--- src/rtl/frogger_pkg.sv ---
// ---------------------------------------------------------------------------
// frogger_pkg
// Shared types and playfield constants for the frogger game blocks.
// The sprite renderer and frog_ctrl both import this package so that they
// agree on the frog sprite size, the screen geometry and the facing codes.
//
// Contents:
//   facing_t  - 2-bit facing code (up, down, left, right)
//   state_t   - frog controller state (IDLE, HOP, DEAD)
//   SCREEN_W  - playfield width in pixels
//   SCREEN_H  - playfield height in pixels
//   FROG_SIZE - frog sprite edge in pixels
// ---------------------------------------------------------------------------
package frogger_pkg;

    typedef enum logic [1:0] {
        FACE_UP    = 2'b00,
        FACE_DOWN  = 2'b01,
        FACE_LEFT  = 2'b10,
        FACE_RIGHT = 2'b11
    } facing_t;

    typedef enum logic [1:0] {
        IDLE,
        HOP,
        DEAD
    } state_t;

    localparam int SCREEN_W  = 640;
    localparam int SCREEN_H  = 480;
    localparam int FROG_SIZE = 32;

endpackage

--- src/rtl/frog_ctrl_btn_edge.sv ---
// ---------------------------------------------------------------------------
// btn_edge
// Frame-synchronous rising-edge detector for the four direction buttons,
// followed by a fixed-priority encoder (up > down > left > right).
//
// Ports:
//   clk         in   pixel clock
//   reset       in   asynchronous, active-high reset
//   frame_tick  in   one-cycle pulse per frame; buttons are sampled only here
//   btn[3:0]    in   button levels packed as {up, down, left, right}
//   press_valid out  high during a frame_tick that carries a new press
//   press_dir   out  facing code of the highest-priority new press
// ---------------------------------------------------------------------------
module btn_edge
    import frogger_pkg::*;
(
    input  logic       clk,
    input  logic       reset,
    input  logic       frame_tick,
    input  logic [3:0] btn,
    output logic       press_valid,
    output logic [1:0] press_dir
);

    logic [3:0] prev;
    logic [3:0] rise;

    // The previous-sample register updates on every frame regardless of what
    // the controller is doing, so a button held through a hop or through the
    // death sequence never produces a late press.
    always_ff @(posedge clk or posedge reset) begin
        if (reset) begin
            prev <= 4'b0000;
        end else if (frame_tick) begin
            prev <= btn;
        end
    end

    always_comb begin
        rise        = btn & ~prev;
        press_valid = frame_tick && (rise != 4'b0000);
        press_dir   = FACE_UP;
        if (rise[3]) begin
            press_dir = FACE_UP;
        end else if (rise[2]) begin
            press_dir = FACE_DOWN;
        end else if (rise[1]) begin
            press_dir = FACE_LEFT;
        end else if (rise[0]) begin
            press_dir = FACE_RIGHT;
        end
    end

endmodule

--- src/rtl/frog_ctrl.sv ---
// ---------------------------------------------------------------------------
// frog_ctrl
// Frog position/facing controller. Button presses become animated grid hops,
// a kill pulse starts a timed death sequence followed by a respawn. Every
// visible change happens on frame_tick so the renderer never sees a
// half-updated frog.
//
// Ports:
//   clk         in   pixel clock
//   reset       in   asynchronous, active-high reset
//   frame_tick  in   one-cycle pulse at vblank start
//   btn_up/down/left/right in  synchronized button levels
//   kill        in   one-cycle collision pulse
//   frog_x      out  sprite left column
//   frog_y      out  sprite top row
//   frog_size   out  constant sprite edge (FROG_SIZE)
//   facing      out  00 up, 01 down, 10 left, 11 right
//   hopping     out  high while a hop is animating
//   dead        out  high during the death sequence
//   hop_done    out  one-cycle pulse after the final hop increment
// ---------------------------------------------------------------------------
module frog_ctrl
    import frogger_pkg::*;
#(
    parameter int STEP        = 32,
    parameter int HOP_FRAMES  = 4,
    parameter int START_X     = 304,
    parameter int START_Y     = 448,
    parameter int DEAD_FRAMES = 30
) (
    input  logic       clk,
    input  logic       reset,
    input  logic       frame_tick,
    input  logic       btn_up,
    input  logic       btn_down,
    input  logic       btn_left,
    input  logic       btn_right,
    input  logic       kill,
    output logic [9:0] frog_x,
    output logic [9:0] frog_y,
    output logic [9:0] frog_size,
    output logic [1:0] facing,
    output logic       hopping,
    output logic       dead,
    output logic       hop_done
);

    localparam logic [9:0]        HOP_INC  = 10'(STEP / HOP_FRAMES);
    localparam logic signed [10:0] STEP_S  = 11'(STEP);
    localparam logic signed [10:0] X_MAX   = 11'(SCREEN_W - FROG_SIZE);
    localparam logic signed [10:0] Y_MAX   = 11'(SCREEN_H - FROG_SIZE);
    localparam logic [9:0]        X_START  = 10'(START_X);
    localparam logic [9:0]        Y_START  = 10'(START_Y);
    // The entry tick already applies the first increment, so the HOP state
    // itself only sees HOP_FRAMES-1 ticks; the last one is at count HOP_FRAMES-2.
    localparam logic [7:0]        HOP_LAST  = 8'(HOP_FRAMES - 2);
    localparam logic [7:0]        DEAD_LAST = 8'(DEAD_FRAMES - 1);

    state_t      state;
    state_t      state_n;
    logic [7:0]  cnt;
    logic [7:0]  cnt_n;
    logic [9:0]  x_n;
    logic [9:0]  y_n;
    logic [1:0]  facing_n;
    logic        hop_done_n;

    logic        press_valid;
    logic [1:0]  press_dir;
    logic [1:0]  move_dir;
    logic [9:0]  moved_x;
    logic [9:0]  moved_y;
    logic signed [10:0] target_x;
    logic signed [10:0] target_y;
    logic        in_bounds;

    btn_edge u_btn_edge (
        .clk         (clk),
        .reset       (reset),
        .frame_tick  (frame_tick),
        .btn         ({btn_up, btn_down, btn_left, btn_right}),
        .press_valid (press_valid),
        .press_dir   (press_dir)
    );

    assign frog_size = 10'(FROG_SIZE);
    assign hopping   = (state == HOP);
    assign dead      = (state == DEAD);

    // Movement datapath. In IDLE the direction comes from the new press (the
    // hop's first increment and its bounds check); in HOP it follows the
    // latched facing. Targets are 11-bit signed so a hop off the top/left
    // edge shows up as negative instead of wrapping to a large position.
    always_comb begin
        move_dir = (state == IDLE) ? press_dir : facing;
        moved_x  = frog_x;
        moved_y  = frog_y;
        target_x = $signed({1'b0, frog_x});
        target_y = $signed({1'b0, frog_y});
        case (move_dir)
            FACE_UP: begin
                moved_y  = frog_y - HOP_INC;
                target_y = $signed({1'b0, frog_y}) - STEP_S;
            end
            FACE_DOWN: begin
                moved_y  = frog_y + HOP_INC;
                target_y = $signed({1'b0, frog_y}) + STEP_S;
            end
            FACE_LEFT: begin
                moved_x  = frog_x - HOP_INC;
                target_x = $signed({1'b0, frog_x}) - STEP_S;
            end
            FACE_RIGHT: begin
                moved_x  = frog_x + HOP_INC;
                target_x = $signed({1'b0, frog_x}) + STEP_S;
            end
        endcase
        in_bounds = !target_x[10] && (target_x <= X_MAX) &&
                    !target_y[10] && (target_y <= Y_MAX);
    end

    // State and visible registers.
    always_ff @(posedge clk or posedge reset) begin
        if (reset) begin
            state    <= IDLE;
            cnt      <= 8'd0;
            frog_x   <= X_START;
            frog_y   <= Y_START;
            facing   <= FACE_UP;
            hop_done <= 1'b0;
        end else begin
            state    <= state_n;
            cnt      <= cnt_n;
            frog_x   <= x_n;
            frog_y   <= y_n;
            facing   <= facing_n;
            hop_done <= hop_done_n;
        end
    end

    // Next-state logic. Kill is checked before frame_tick in IDLE and HOP so
    // a coincident kill freezes the frog where it is. A press that would
    // leave the playfield still turns the frog but does not start a hop.
    always_comb begin
        state_n    = state;
        cnt_n      = cnt;
        x_n        = frog_x;
        y_n        = frog_y;
        facing_n   = facing;
        hop_done_n = 1'b0;
        case (state)
            IDLE: begin
                if (kill) begin
                    state_n = DEAD;
                    cnt_n   = 8'd0;
                end else if (press_valid) begin
                    facing_n = press_dir;
                    if (in_bounds) begin
                        state_n = HOP;
                        cnt_n   = 8'd0;
                        x_n     = moved_x;
                        y_n     = moved_y;
                    end
                end
            end
            HOP: begin
                if (kill) begin
                    state_n = DEAD;
                    cnt_n   = 8'd0;
                end else if (frame_tick) begin
                    x_n = moved_x;
                    y_n = moved_y;
                    if (cnt == HOP_LAST) begin
                        state_n    = IDLE;
                        hop_done_n = 1'b1;
                    end else begin
                        cnt_n = cnt + 8'd1;
                    end
                end
            end
            DEAD: begin
                if (frame_tick) begin
                    if (cnt == DEAD_LAST) begin
                        state_n  = IDLE;
                        x_n      = X_START;
                        y_n      = Y_START;
                        facing_n = FACE_UP;
                    end else begin
                        cnt_n = cnt + 8'd1;
                    end
                end
            end
            default: begin
                state_n = IDLE;
            end
        endcase
    end

endmodule

--- config.mk ---
export PLATFORM = asap7
export DESIGN_NAME = frog_ctrl
export DESIGN_NICKNAME = d
export VERILOG_FILES = /design/src/rtl/frogger_pkg.sv /design/src/rtl/frog_ctrl_btn_edge.sv /design/src/rtl/frog_ctrl.sv
export SDC_FILE = /design/constraint.sdc
export NUM_CORES = 1
export LEC_CHECK = 0
export BUFFER_PORTS_ARGS = -buffer_cell BUFx2_ASAP7_75t_R
export CAP_MARGIN = 20
export CORE_ASPECT_RATIO = 1.1
export CORE_MARGIN = 1
export CORE_UTILIZATION = 55
export CORNER = BC
export DETAILED_ROUTE_END_ITERATION = 7
export HOLD_SLACK_MARGIN = 12.0
export MAX_ROUTING_LAYER = M5
export PLACE_DENSITY_LB_ADDON = 0.25
export RECOVER_POWER = 25
export SYNTH_ARGS = -nofsm -noshare
export SYNTH_HDL_FRONTEND = slang
export SYNTH_SLANG_ARGS = --single-unit
--- constraint.sdc ---
# times in ps, capacitances in fF
create_clock -name clk -period 1130 [get_ports clk]
set_clock_uncertainty 20 [all_clocks]
set_input_delay 282.5 -clock clk [delete_from_list [all_inputs] [get_ports clk]]
set_output_delay 282.5 -clock clk [all_outputs]
set_load 2 [all_outputs]
==> results.txt, run 1 <==
After synthesis, the largest area contributor takes up 27.3% of total cell area. Number of warnings printed during yosys synthesis: 1. The delay of the slowest cell on the worst path is 67 ps, and the count of input and output buffers is 26.

Across all layers, the routed design uses 3339 vias. In this run the static leakage power is 25.1 nW. The placed cell count came out at 454. Cell repeated most along the worst path: OA21x2. The pin count of the biggest net entering global routing came out at 32.

The tools report the count of mapped cells out of synthesis as 347. The number of sinks on the clock net was 31. The logs give 468 for the filler cell count and 1.46 GHz for the timing-limited maximum frequency. The final count of pins violating max slew was 0; the placement row count was 34. The final layout contains routed wiring with a total length of 859 um. For this run, the post-layout net count is 406. The run gives 68 um as the detailed-routed wire length on M4.

At the pin with the least slew margin, the transition time is 207 ps. Detailed placement finished with a half-perimeter wire length of 635 um. Sum of M3 wire segment lengths after detailed routing: 436 um. The post-layout worst setup margin was 443 ps. The critical path startpoint category was an input pin.

The first detailed-routing pass ran for 3 iterations. Relative to the synthesized area, the layout overhead comes to 9.43%. STA classifies the critical path endpoint as a flop. The top cell types in the final layout, fill and taps aside, are 49 x INVx1, 32 x TIEHIx1, 31 x BUFx2, 31 x DFFASRHQNx1, 29 x AO21x1.

The number of setup buffers added after CTS is 0. The highest net fanout along the worst path was 14; the fraction of the core area covered by cells at the end of the flow was 61.2%. The run gives 691 ps as the data arrival at the endpoint of the critical path.

The classification of the worst setup path is in2reg. Total count of hold-check failures in the final report: 0. Setup violations remaining at the end of the flow were counted as 0. Post-synthesis cell type with the largest combined area: DFFASRHQNx1. Worst min-delay path class: reg2reg.

In the finished design, the share of the clock period the worst path needs comes to 60.8%. OpenSTA, run right after detailed placement, puts the worst setup slack at 407 ps. The cell family contributing the most delay on the critical path is compound AO/OA/AOI/OAI gates. After the flow finishes, the layout carries non-filler instances totaling 461.

The first global-routing pass estimated 1390 um of wire. Max-cap check violation count: 0. The slack of the worst reg-to-reg path is 622 ps.

Standard cell core area: 76.8 sq um. The required time at the endpoint of the critical path is 1134 ps, and the flip-flop and latch count after synthesis is 31. The via count of the first global-routing pass is 3057. The maximum root-to-sink buffer count is 2, and the share of async-settable or async-resettable flops after synthesis is 100%.

Yosys attributes the largest share of cell area to DFFASRHQNx1 27%, AO21x1 5.9%, INVx1 5.0%. Once detail routing completed, the nets flagged for antenna violations numbered 0. The total negative setup slack is 0 ps. The die covers 118 sq um. The area used by multi-input combinational logic was 26.2 sq um; the final weighted congestion in routability-driven placement was 0.610. CTS placed an instance of BUFx2 at the clock tree root.

The die boundary height came out at 11.3 um. Count of boundary I/O pins: 43. The tools report the number of diodes added for antenna fixing as 0. The total routed wire length on the M2 layer was 325 um.

Buffers inserted during clock tree synthesis total 5. Walking the worst path, the cells encountered are BUFx2, NAND2x1, AOI221x1, OR3x2, INVx4, FAx1, INVx1, AND3x1, OA31x2, NOR3x1, OR3x1, OA21x2, OA21x2, AOI211x1, AND5x1, AO21x1. The run gives 1830 uV as the maximum resistive drop on vdd.

For this configuration, the core starts out at a cell density of 55.9%. CTS built an H-tree with a depth of 2. The clock reaches the later pin of the worst-skew pair after 38 ps. Leaving out fill and tap cells, the most frequent cell in the layout is INVx1. In this run the top signal layer used is M5. Each instance of the synthesized netlist takes up on average 0.124 sq um. Summing all flip-flop and latch instances after layout gives 11.8 sq um. The clock-pin slew on the worst setup and hold paths came out at 22 ps. The share of synthesized area occupied by flip-flops and latches is 27.3%, and the number of buffer and inverter instances along the worst setup path is 3. Die width: 10.4 um. Summing every instance area after synthesis gives 43.0 sq um.

TritonCTS built the clock tree. Setup repair after global routing left no endpoint under its margin. Gates resized during post-CTS repair numbered 0. Slowest cell on the critical path: AOI211x1. After detailed routing, the average wire length per cell comes to 1.86 um. After detailed routing, the number of vias per cell comes to 7.24. Buffers inserted to repair hold after CTS numbered 0. Counting distinct cell types in the post-synthesis netlist gives 45.

Global routing used 11.9% of the available tracks. Cells with a size suffix above 1 make up 28.2% of the layout. Primary flip-flop cell chosen by synthesis mapping: DFFASRHQNx1. Headroom to the max-slew limit came out at 35.4%.

For this run the aggregate overflow at the end of global routing stands at 0. The run finished with clean final reports. For this run, design rule violations remaining after detail routing come to 0. The total power divided by cell area came out at 8430 nW/um^2. After the first detailed-routing iteration, the DRC count stood at 43.

The minimum clock period works out to 687 ps.
==> where the power goes <==
group          internal (mW)  switching (mW)  leakage, nW  total [mW]
Clock                 0.0159          0.0145        0.598      0.0303
Sequential            0.0597          0.0311         3.56      0.0908
Combinational          0.130           0.145         21.0       0.275
==> routing by layer <==
| metal | GRT usage (%) | vias up |
|---|---|---|
| M5 | 2.80 | 0 |
| M4 | 1.54 | 34 |
| M3 | 19.3 | 227 |
| M1 | - | 1243 |
| M7 | - | - |
| M2 | 20.8 | 1835 |
| M6 | - | 0 |
==> cell families (layout without fill, tap and decap cells) <==
logic type               count (synthesis)  in the layout  synth area share, %
flip-flops                              31             31                 27.3
adder cells (fa/ha/maj)                  5              5                 2.38
buffers and inverters                   83             84                 11.4
AND/OR/NAND/NOR                        109            109                 24.4
XOR/XNOR                                12             12                 4.51
AO/OA/AOI/OAI                          105            105                 29.8
other                                    2             47                0.204
==> metrics by stage <==
step	hold WS [ps]	instance area, sq um	total power [mW]
5_1_grt	26.7	47.0	0.411
3_3_place_gp	23.5	46.2	0.362
3_5_place_dp	23.8	46.2	0.365
6_report	23.8	47.0	0.397
4_1_cts	24.2	47.0	0.395
2_1_floorplan	22.0	44.9	0.341
==> area by class of cell <==
type / count / area share, %
clock buffers: 7 / 1.64
inverters: 51 / 4.93
multi-input cells: 231 / 55.8
flip-flops and latches: 31 / 25.0
well taps: 68 / 4.22
tie cells: 47 / 4.37
repair buffers: 26 / 4.03
==> synthesized netlist by cell type (all sizes together) (2+ instances only) <==
cell type  count
INV           51
BUF           32
DFFASRHQN     31
AO21          30
NAND2         23
OA21          21
OR3           19
AND3          18
AND2          16
AND4          12
XNOR2         12
AO32           7
AOI21          7
OA22           7
AND5           6
AO22           6
NOR2           6
AO221          5
FA             5
OA31           4
OR4            4
AOI22          3
OA211          3
OAI22          3
OR2            3
AO31           2
AOI211         2
AOI221         2
==> flip-flops by register name, summed over array words and instances (netlist names) <==
name             flops
cnt                  8
frog_x               7
frog_y               7
u_btn_edge.prev      4
facing               2
state                2
hop_done             1
==> final timing paths <==
kind,depth (start not counted),start,end
max in group asynchronous,2,reset,frog_x[4]
worst min-delay path,1,frog_x[3],frog_x[3]
worst max-delay path,16,btn_left,frog_y[9]
worst max register to register,15,state[1],frog_y[9]
worst min register to register,1,frog_x[3],frog_x[3]
min in group asynchronous,2,reset,cnt[7]
Power figures use the tool's default switching activity.
==> run 2: changes to the inputs <==
--- a/config.mk
+++ b/config.mk
@@ -5,6 +5,7 @@
 export SDC_FILE = /design/constraint.sdc
 export NUM_CORES = 1
 export LEC_CHECK = 0
+export ABC_AREA = 1
 export BUFFER_PORTS_ARGS = -buffer_cell BUFx2_ASAP7_75t_R
 export CAP_MARGIN = 20
 export CORE_ASPECT_RATIO = 1.1
==> constraint.sdc (replaced) <==
# times in ps, capacitances in fF
create_clock -name clk -period 680 [get_ports clk]
set_clock_uncertainty 20 [all_clocks]
set_input_delay 170 -clock clk [delete_from_list [all_inputs] [get_ports clk]]
set_output_delay 170 -clock clk [all_outputs]
set_load 2 [all_outputs]
==> run 2 against run 1 <==
  * Worst hold slack lost 3.6 ps
  * Count of clock-buffer cells in the layout shrank 1
  * Clock power grew 12%
  * Setup slack lost 280 ps
  * Register-to-register slack lost 390 ps
  * Sequential share of layout area shrank 3.7 points
  * Combinational power grew 24%
  * Final area grew 17%
  * Synthesized cell count grew 23%
  * Final cell count grew 20%
  * Critical path type unchanged
  * Critical endpoint is now cnt[1]
==> results.txt, run 2 <==
The beginning of the worst register-to-register path was state[1] (unchanged). The count of instances resized after the clock tree is built came out at 0 (unchanged). The run gives 1900 uV (was 1830 uV) as the maximum resistive drop on vdd. The tools report the buffer cell driving the clock tree root as BUFx2 (unchanged). The share of post-route cells with drive strength above 1 was 17.6% (was 28.2%). The max-cap check violation count was 0 (unchanged).

The logs give 236 ps (was 622 ps) for the slack of the worst reg-to-reg path and 0 (unchanged) for the final count of pins violating max slew. The die width is 11.2 um (was 10.4 um), and the clock-pin slew on the worst setup and hold paths is 20 ps (was 22 ps). The tools report the count of boundary I/O pins as 43 (unchanged). The launching element of the worst setup path is btn_down (was btn_left). The total leakage power came out at 30.6 nW (was 25.1 nW).

Sequential group share of total power: 20.5% (was 22.9%). Top cells by area, synth: DFFASRHQNx1 23%, OAI21x1 11%, NAND3x1 9.7% (was DFFASRHQNx1 27%, AO21x1 5.9%, INVx1 5.0%). The count of mapped cells out of synthesis was 428 (was 347). The run gives 31 (unchanged) as the number of sinks on the clock net. Commonest non-fill, non-tap cells in the layout: 60 x INVx1, 55 x NAND2x1, 50 x OAI21x1 (was 49 x INVx1, 32 x TIEHIx1, 31 x BUFx2, 31 x DFFASRHQNx1, 29 x AO21x1).

Cell with the most instances after synthesis: INVx1 (unchanged). The count of final setup violators is 0 (unchanged), and the share of async-settable or async-resettable flops after synthesis is 100% (unchanged). The share of synthesized area occupied by flip-flops and latches is 22.9% (was 27.3%), and the maximum root-to-sink buffer count is 2 (unchanged). For the area used by multi-input combinational logic, the log shows 33.8 sq um (was 26.2 sq um). The part of the power in combinational logic was 72.2% (was 69.4%); the highest net fanout along the worst path was 13 (was 14). TritonCTS built the clock tree. The logs give 544 (was 468) for the filler cell count and 524 ps (was 691 ps) for the data arrival at the endpoint of the critical path. Most common cell after layout, fill and taps aside: INVx1 (unchanged).

For the finished layout, the period the worst path requires is 522 ps. The required time at the endpoint of the critical path was 682 ps (was 1134 ps). The run gives 5 (unchanged) as the number of buffers created by CTS. The final weighted congestion in routability-driven placement was 0.599 (was 0.610). The layout net count came out at 492 (was 406). The logs give 247 uW (was 191 uW) for the power dissipated by switching net loads and 0 (unchanged) for the overall overflow remaining after global route. The post-synthesis cell area is 51.3 sq um (was 43.0 sq um), and the placement row count is 37 (was 34).

The run gives 48 (was 43) as the number of DRC markers in iteration 0. The pin count of the biggest net entering global routing was 32 (unchanged); the number of warnings printed during yosys synthesis was 1 (unchanged). The aggregate routed wire length was 904 um (was 859 um); the worst-case headroom to the max-slew limit was 33.9% (was 35.4%).

The ratio of final minimum period to clock period is 76.7%, and the net switching fraction of the power is 52.2% (was 48.1%). The design internal power came out at 226 uW (was 206 uW). The tools report the total iterations of the first detailed-routing run as 4 (was 3). The flip-flop and latch area was 11.8 sq um (unchanged). The tools report the remaining design rule violation count as 0 (unchanged). Kind of capture point of the worst setup path: a flop (unchanged). The portion of synthesized cell area occupied by the leading cell type came out at 22.9% (was 27.3%). The number of cells traversed by the worst register-to-register path is 16 (was 15).

For the total routing usage reported by global routing, the log shows 11.2% (was 11.9%). The worst reg2reg path endpoint was cnt[1] (was frog_y[9]). The number of diodes added for antenna fixing was 0 (unchanged). The run finished with clean final reports. The tools report the unique cell type count in the Yosys netlist as 34 (was 45).

Number of vias after detailed routing: 3552 (was 3339). The growth of design area from synthesis to finish was 7.71% (was 9.43%). The total count of hold-check failures in the final report is 0 (unchanged), and the total power divided by cell area is 8550 nW/um^2 (was 8430 nW/um^2). The primary flip-flop cell chosen by synthesis mapping is DFFASRHQNx1 (unchanged). The final antenna-violating net count is 0 (unchanged), and the slew of the pin with the lowest slew margin is 211 ps (was 207 ps). The global-route wire length before repair was 1540 um (was 1390 um); the count of input and output buffers was 26 (unchanged). Biggest regs: cnt (8), frog_x (7), frog_y (7) (unchanged). The tools report the clock latency at the later pin of the worst-skew pair as 37 ps (was 38 ps).

The number of hold-repair buffers added at the cts stage came out at 0 (unchanged). The end point of the critical path is cnt[1] (was frog_y[9]). The logs give 7.2% (was 7.6%) for the portion of total power attributed to the clock network and 0 ps (unchanged) for the total negative setup slack. The register with the highest flop count is cnt (unchanged). Post-synthesis cell type with the largest combined area: DFFASRHQNx1 (unchanged). The mean area per synthesized cell came out at 0.120 sq um (was 0.124 sq um). Setup repair after global routing left no endpoint under its margin.

The die boundary height is 12.1 um (was 11.3 um), and the number of H-tree levels is 2 (unchanged). The detailed-route vias per instance was 6.43 (was 7.24); the effective utilization at floorplan was 55.9% (about the same). Number of setup buffers added after CTS: 0 (unchanged).

Post-synth top cells: 60 x INVx1, 55 x NAND2x1, 50 x OAI21x1 (was 49 x INVx1, 31 x DFFASRHQNx1, 29 x AO21x1). The flip-flop and latch count after synthesis works out to 31 (unchanged). The timing-limited maximum frequency is 1.92 GHz, and the average detailed-routed wire length per instance is 1.64 um (was 1.86 um). The detailed-placement wirelength estimate was 732 um (was 635 um); the die outline area was 136 sq um (was 118 sq um). Critical path startpoint category: an input pin (unchanged). The via count of the first global-routing pass came out at 3430 (was 3057).

The flip-flop count of the largest register after layout is 8 (unchanged). Worst min-delay path class: reg2reg (unchanged). The run gives 20.2 ps (was 23.8 ps) as the final hold slack.

The standard cell core area came out at 91.7 sq um (was 76.8 sq um). The classification of the worst setup path is in2reg (unchanged).
[run 2: critical path, stage by stage]
cell	delay, ps
BUFx2	12
NAND2x1	19
AND2x2	23
NAND2x1	8
AOI21x1	42
BUFx3	40
NAND3x1	13
NAND2x1	25
NOR2x1	16
AOI21x1	14
XOR2x2	27
OAI21x1	9
AOI21x1	12
OAI21x1	38
AND2x4	37
OAI21x1	11
[run 2: power by group through the flow]
stage	Combinational, mW	Sequential [mW]	Clock (mW)
floorplan	0.321	0.0922	0
global placement	0.339	0.0983	0
detailed placement	0.342	0.0986	0
CTS	0.342	0.0970	0.0349
global route	0.358	0.0986	0.0371
finish	0.341	0.0970	0.0340
[run 2: cell families (layout without fill, tap and decap cells)]
| kind of cell | count (synthesis) | after routing | share of synthesized area [%] |
|---|---|---|---|
| AO/OA/AOI/OAI | 114 | 114 | 24.9 |
| XOR/XNOR | 16 | 16 | 5.03 |
| adder cells (fa/ha/maj) | 6 | 6 | 2.25 |
| buffers and inverters | 93 | 98 | 11.0 |
| flip-flops | 31 | 31 | 22.9 |
| other | 2 | 47 | 0.171 |
| AND/OR/NAND/NOR | 166 | 166 | 33.7 |
[run 2: routing by layer]
layer | part of all wire [%] | track usage (%) | wire length [um]
M2 | 38 | 19.1 | 347
M3 | 53 | 18.7 | 477
M4 | 5.5 | 1.44 | 50
M5 | 3.1 | 2.30 | 28
M6 | 0 | - | 0
M7 | 0 | - | 0
[run 2: area by class of cell]
type / instances / share of cell area, %
Multi-Input combinational cell: 302 / 61.2
Sequential cell: 31 / 21.3
Inverter: 62 / 4.96
Timing Repair Buffer: 30 / 4.17
Tap cell: 74 / 3.91
Tie cell: 47 / 3.72
Clock buffer: 6 / 0.792
[run 2: worst min-delay path by stage]
| stage | from | endpoint | slack (ps) | cells past startpoint |
|---|---|---|---|---|
| after floorplan | cnt[5] | cnt[5] | 19 | 1 |
| after global placement | cnt[5] | cnt[5] | 20 | 1 |
| final | cnt[5] | cnt[5] | 20 | 1 |
| after global routing | cnt[5] | cnt[5] | 22 | 1 |
| after detailed placement | cnt[5] | cnt[5] | 20 | 1 |
| after CTS | cnt[5] | cnt[5] | 21 | 1 |
[run 2: through the flow]
step	setup slack (ps)	power (mW)	instance area, sq um	instances	util [%]
floorplan	176	0.413	53.2	473	-
global placement	120	0.438	54.6	545	59.6
detailed placement	123	0.441	54.8	546	59.7
CTS	163	0.474	55.2	552	60.2
global route	151	0.493	55.2	552	60.2
finish	158	0.472	55.2	552	60.2
==> run 3: changes to the inputs <==
--- a/config.mk
+++ b/config.mk
@@ -10,7 +10,7 @@
 export CAP_MARGIN = 20
 export CORE_ASPECT_RATIO = 1.1
 export CORE_MARGIN = 1
-export CORE_UTILIZATION = 55
+export CORE_UTILIZATION = 54
 export CORNER = BC
 export DETAILED_ROUTE_END_ITERATION = 7
 export HOLD_SLACK_MARGIN = 12.0
==> constraint.sdc (replaced) <==
# times in ps, capacitances in fF
create_clock -name clk -period 470 [get_ports clk]
set_clock_uncertainty 20 [all_clocks]
set_input_delay 117.5 -clock clk [delete_from_list [all_inputs] [get_ports clk]]
set_output_delay 117.5 -clock clk [all_outputs]
set_load 2 [all_outputs]
==> run 3 against run 2 <==
  * Worst hold slack improved by 2.9 ps
  * Critical endpoint is now cnt[2]
  * Final cell count rose by 1.8%
  * Register-to-register slack got worse by 160 ps
  * Global-route usage rose by 0.43 points
  * Via count rose by 2.3%
  * Power rose by 52%
  * Die area rose by 1.5%
  * Largest cell class unchanged
  * Sequential cell count did not move
  * Sequential share of layout area fell by 0.46 points
==> results.txt, run 3 (synthesized netlist as in run 2, its figures left out) <==
The run finished with clean final reports. The total routing usage reported by global routing came out at 11.7% (was 11.2%). The tools report the number of H-tree levels as 2 (unchanged). The worst path needs 428 ps of the cycle, external delays included. The flip-flop count of the largest register after layout is 8 (unchanged), and the total non-filler cell area in the finished layout is 56.5 sq um (was 55.2 sq um). The detailed-route vias per instance is 6.46 (was 6.43).

Maximum root-to-sink buffer count: 2 (unchanged). The average detailed-routed wire length per instance is 1.69 um (was 1.64 um), and the slew of the pin with the lowest slew margin is 158 ps (was 211 ps). The area of placed instances is 55.6 sq um (was 54.8 sq um).

Biggest regs: cnt (8), frog_x (7), frog_y (7) (unchanged). The die boundary height came out at 12.2 um (was 12.1 um). The global-route wire length before repair was 1590 um (was 1540 um); the number of setup buffers added after CTS was 0 (unchanged).

Final count of pins violating max slew: 0 (unchanged). The buffer cell driving the clock tree root was BUFx2 (unchanged). The worst path uses 91.0% of the clock period.

The timing-limited maximum frequency is 2.34 GHz, and the max-cap check violation count is 0 (unchanged). The die width was 11.3 um (was 11.2 um). The total count of hold-check failures in the final report was 0 (unchanged).

The run gives 952 um (was 904 um) as the aggregate routed wire length. Worst min-delay path class: reg2reg (unchanged). The register with the highest flop count was cnt (unchanged). The most common cell after layout, fill and taps aside was INVx1 (unchanged).

The clock-pin slew on the worst setup and hold paths came out at 27 ps (was 20 ps). The total iterations of the first detailed-routing run was 3 (was 4); the count of input and output buffers was 26 (unchanged). The total leakage power is 32.2 nW (was 30.6 nW), and the maximum resistive drop on vdd is 4020 uV (was 1900 uV).

The number of DRC markers in iteration 0 is 54 (was 48), and the pin count of the biggest net entering global routing is 22 (was 32). Number of diodes added for antenna fixing: 0 (unchanged). The worst-case headroom to the max-slew limit is 50.5% (was 33.9%), and the filler cell count is 542 (was 544). The total power divided by cell area was 12700 nW/um^2 (was 8550 nW/um^2); the required time at the endpoint of the critical path was 473 ps (was 682 ps). The remaining design rule violation count is 0 (unchanged). Count of boundary I/O pins: 43 (unchanged).

The run gives 431 ps (was 524 ps) as the data arrival at the endpoint of the critical path. The logs give 37 (unchanged) for the placement row count and 0 (unchanged) for the count of instances resized after the clock tree is built. The final hold slack was 23.1 ps (was 20.2 ps). The highest net fanout along the worst path was 14 (was 13). The clock latency at the later pin of the worst-skew pair was 40 ps (was 37 ps).

The count of final setup violators is 0 (unchanged). The tools report the overall overflow remaining after global route as 0 (unchanged). Setup repair after global routing left no endpoint under its margin.

The number of sinks on the clock net was 31 (unchanged). The final antenna-violating net count was 0 (unchanged). Commonest non-fill, non-tap cells in the layout: 60 x INVx1, 55 x NAND2x1, 50 x OAI21x1 (unchanged). The share of post-route cells with drive strength above 1 is 19.3% (was 17.6%), and the total negative setup slack is 0 ps (unchanged). The growth of design area from synthesis to finish came out at 10.1% (was 7.71%). The fraction of the core area covered by cells at the end of the flow is 61.2% (was 60.2%). The logs give 55.6% (was 55.9%) for the effective utilization at floorplan and 138 sq um (was 136 sq um) for the die outline area. The detailed-placement wirelength estimate was 781 um (was 732 um); the via count of the first global-routing pass was 3404 (was 3430).

Number of hold-repair buffers added at the cts stage: 0 (unchanged). The critical path startpoint category is an input pin (unchanged). The layout net count was 500 (was 492); the number of vias after detailed routing was 3632 (was 3552).

TritonCTS built the clock tree. For the final weighted congestion in routability-driven placement, the log shows 0.638 (was 0.599). The kind of capture point of the worst setup path was a flop (unchanged). Number of buffers created by CTS: 5 (unchanged). The classification of the worst setup path was in2reg (unchanged).

The standard cell core area came out at 92.2 sq um (was 91.7 sq um).
## run 3: cell types whose count changed in the layout (fill, tap and decap cells not counted)
| cell | delta |
|---|---|
| BUFx6f | +2 |
| INVx3 | +1 |
| BUFx8 | +1 |
| BUFx12 | +1 |
| BUFx3 | +6 |
| BUFx2 | -1 |
## run 3: final timing paths
| check | startpoint | end | slack (ps) | depth (start not counted) |
|---|---|---|---|---|
| min reg2reg | cnt[5] | cnt[5] | 23 | 1 |
| min in group asynchronous | reset | frog_y[4] | 92 | 2 |
| max reg2reg | state[1] | cnt[2] | 73 | 15 |
| max | btn_right | cnt[2] | 42 | 18 |
| max in group asynchronous | reset | facing[0] | 264 | 3 |
| min | cnt[5] | cnt[5] | 23 | 1 |
## run 3: through the flow
step           worst slack (ps)  instances  power, mW
3_3_place_gp               15.7        554      0.638
4_1_cts                    50.2        562      0.719
5_1_grt                    38.1        562      0.747
3_5_place_dp               10.3        554      0.643
2_1_floorplan              18.3        473      0.598
6_report                   42.1        562      0.718
## run 3: where the power goes
part | switching, mW | internal (mW) | leakage, nW | total, mW
clock | 0.0372 | 0.0392 | 0.647 | 0.0765
combinational | 0.293 | 0.208 | 28.2 | 0.501
sequential | 0.0351 | 0.105 | 3.35 | 0.140
total | 0.366 | 0.352 | 32.2 | 0.718
## run 3: per-layer routing
metal  wire length [um]  vias to the layer above  global-route usage (%)
M3                  506                      197                    18.9
M1                    -                     1428                       -
M7                    0                        -                       -
M2                  342                     1969                    20.1
M4                   67                       38                    1.84
M5                   35                        0                    2.53
M6                    0                        0                       -
## run 3: cell type report
class                      count  area, sq um  share of cell area, %
clock buffer                   7        0.773                   1.37
tap                           74         2.16                   3.82
tie                           47         2.06                   3.64
multi-input combinational    302         33.8                   59.8
inverter                      62         2.74                   4.86
clock inverter                 1       0.0729                  0.129
timing repair buffer          38         3.12                   5.53
sequential                    31         11.8                   20.8
## run 3: critical path: stages
cell and delay (ps):
BUFx2 13, NAND2x1 10, NAND2x1 20, INVx1 12, NOR2x1 12, AOI21x1 10
BUFx3 28, NAND3x1 31, NAND2x2 14, NAND2x1 16, OAI21x1 16, XNOR2x1 23
NOR2x1 11, OAI21x1 9, NAND2x1 13, OAI21x1 23, AND2x4 30, OAI21x1 10
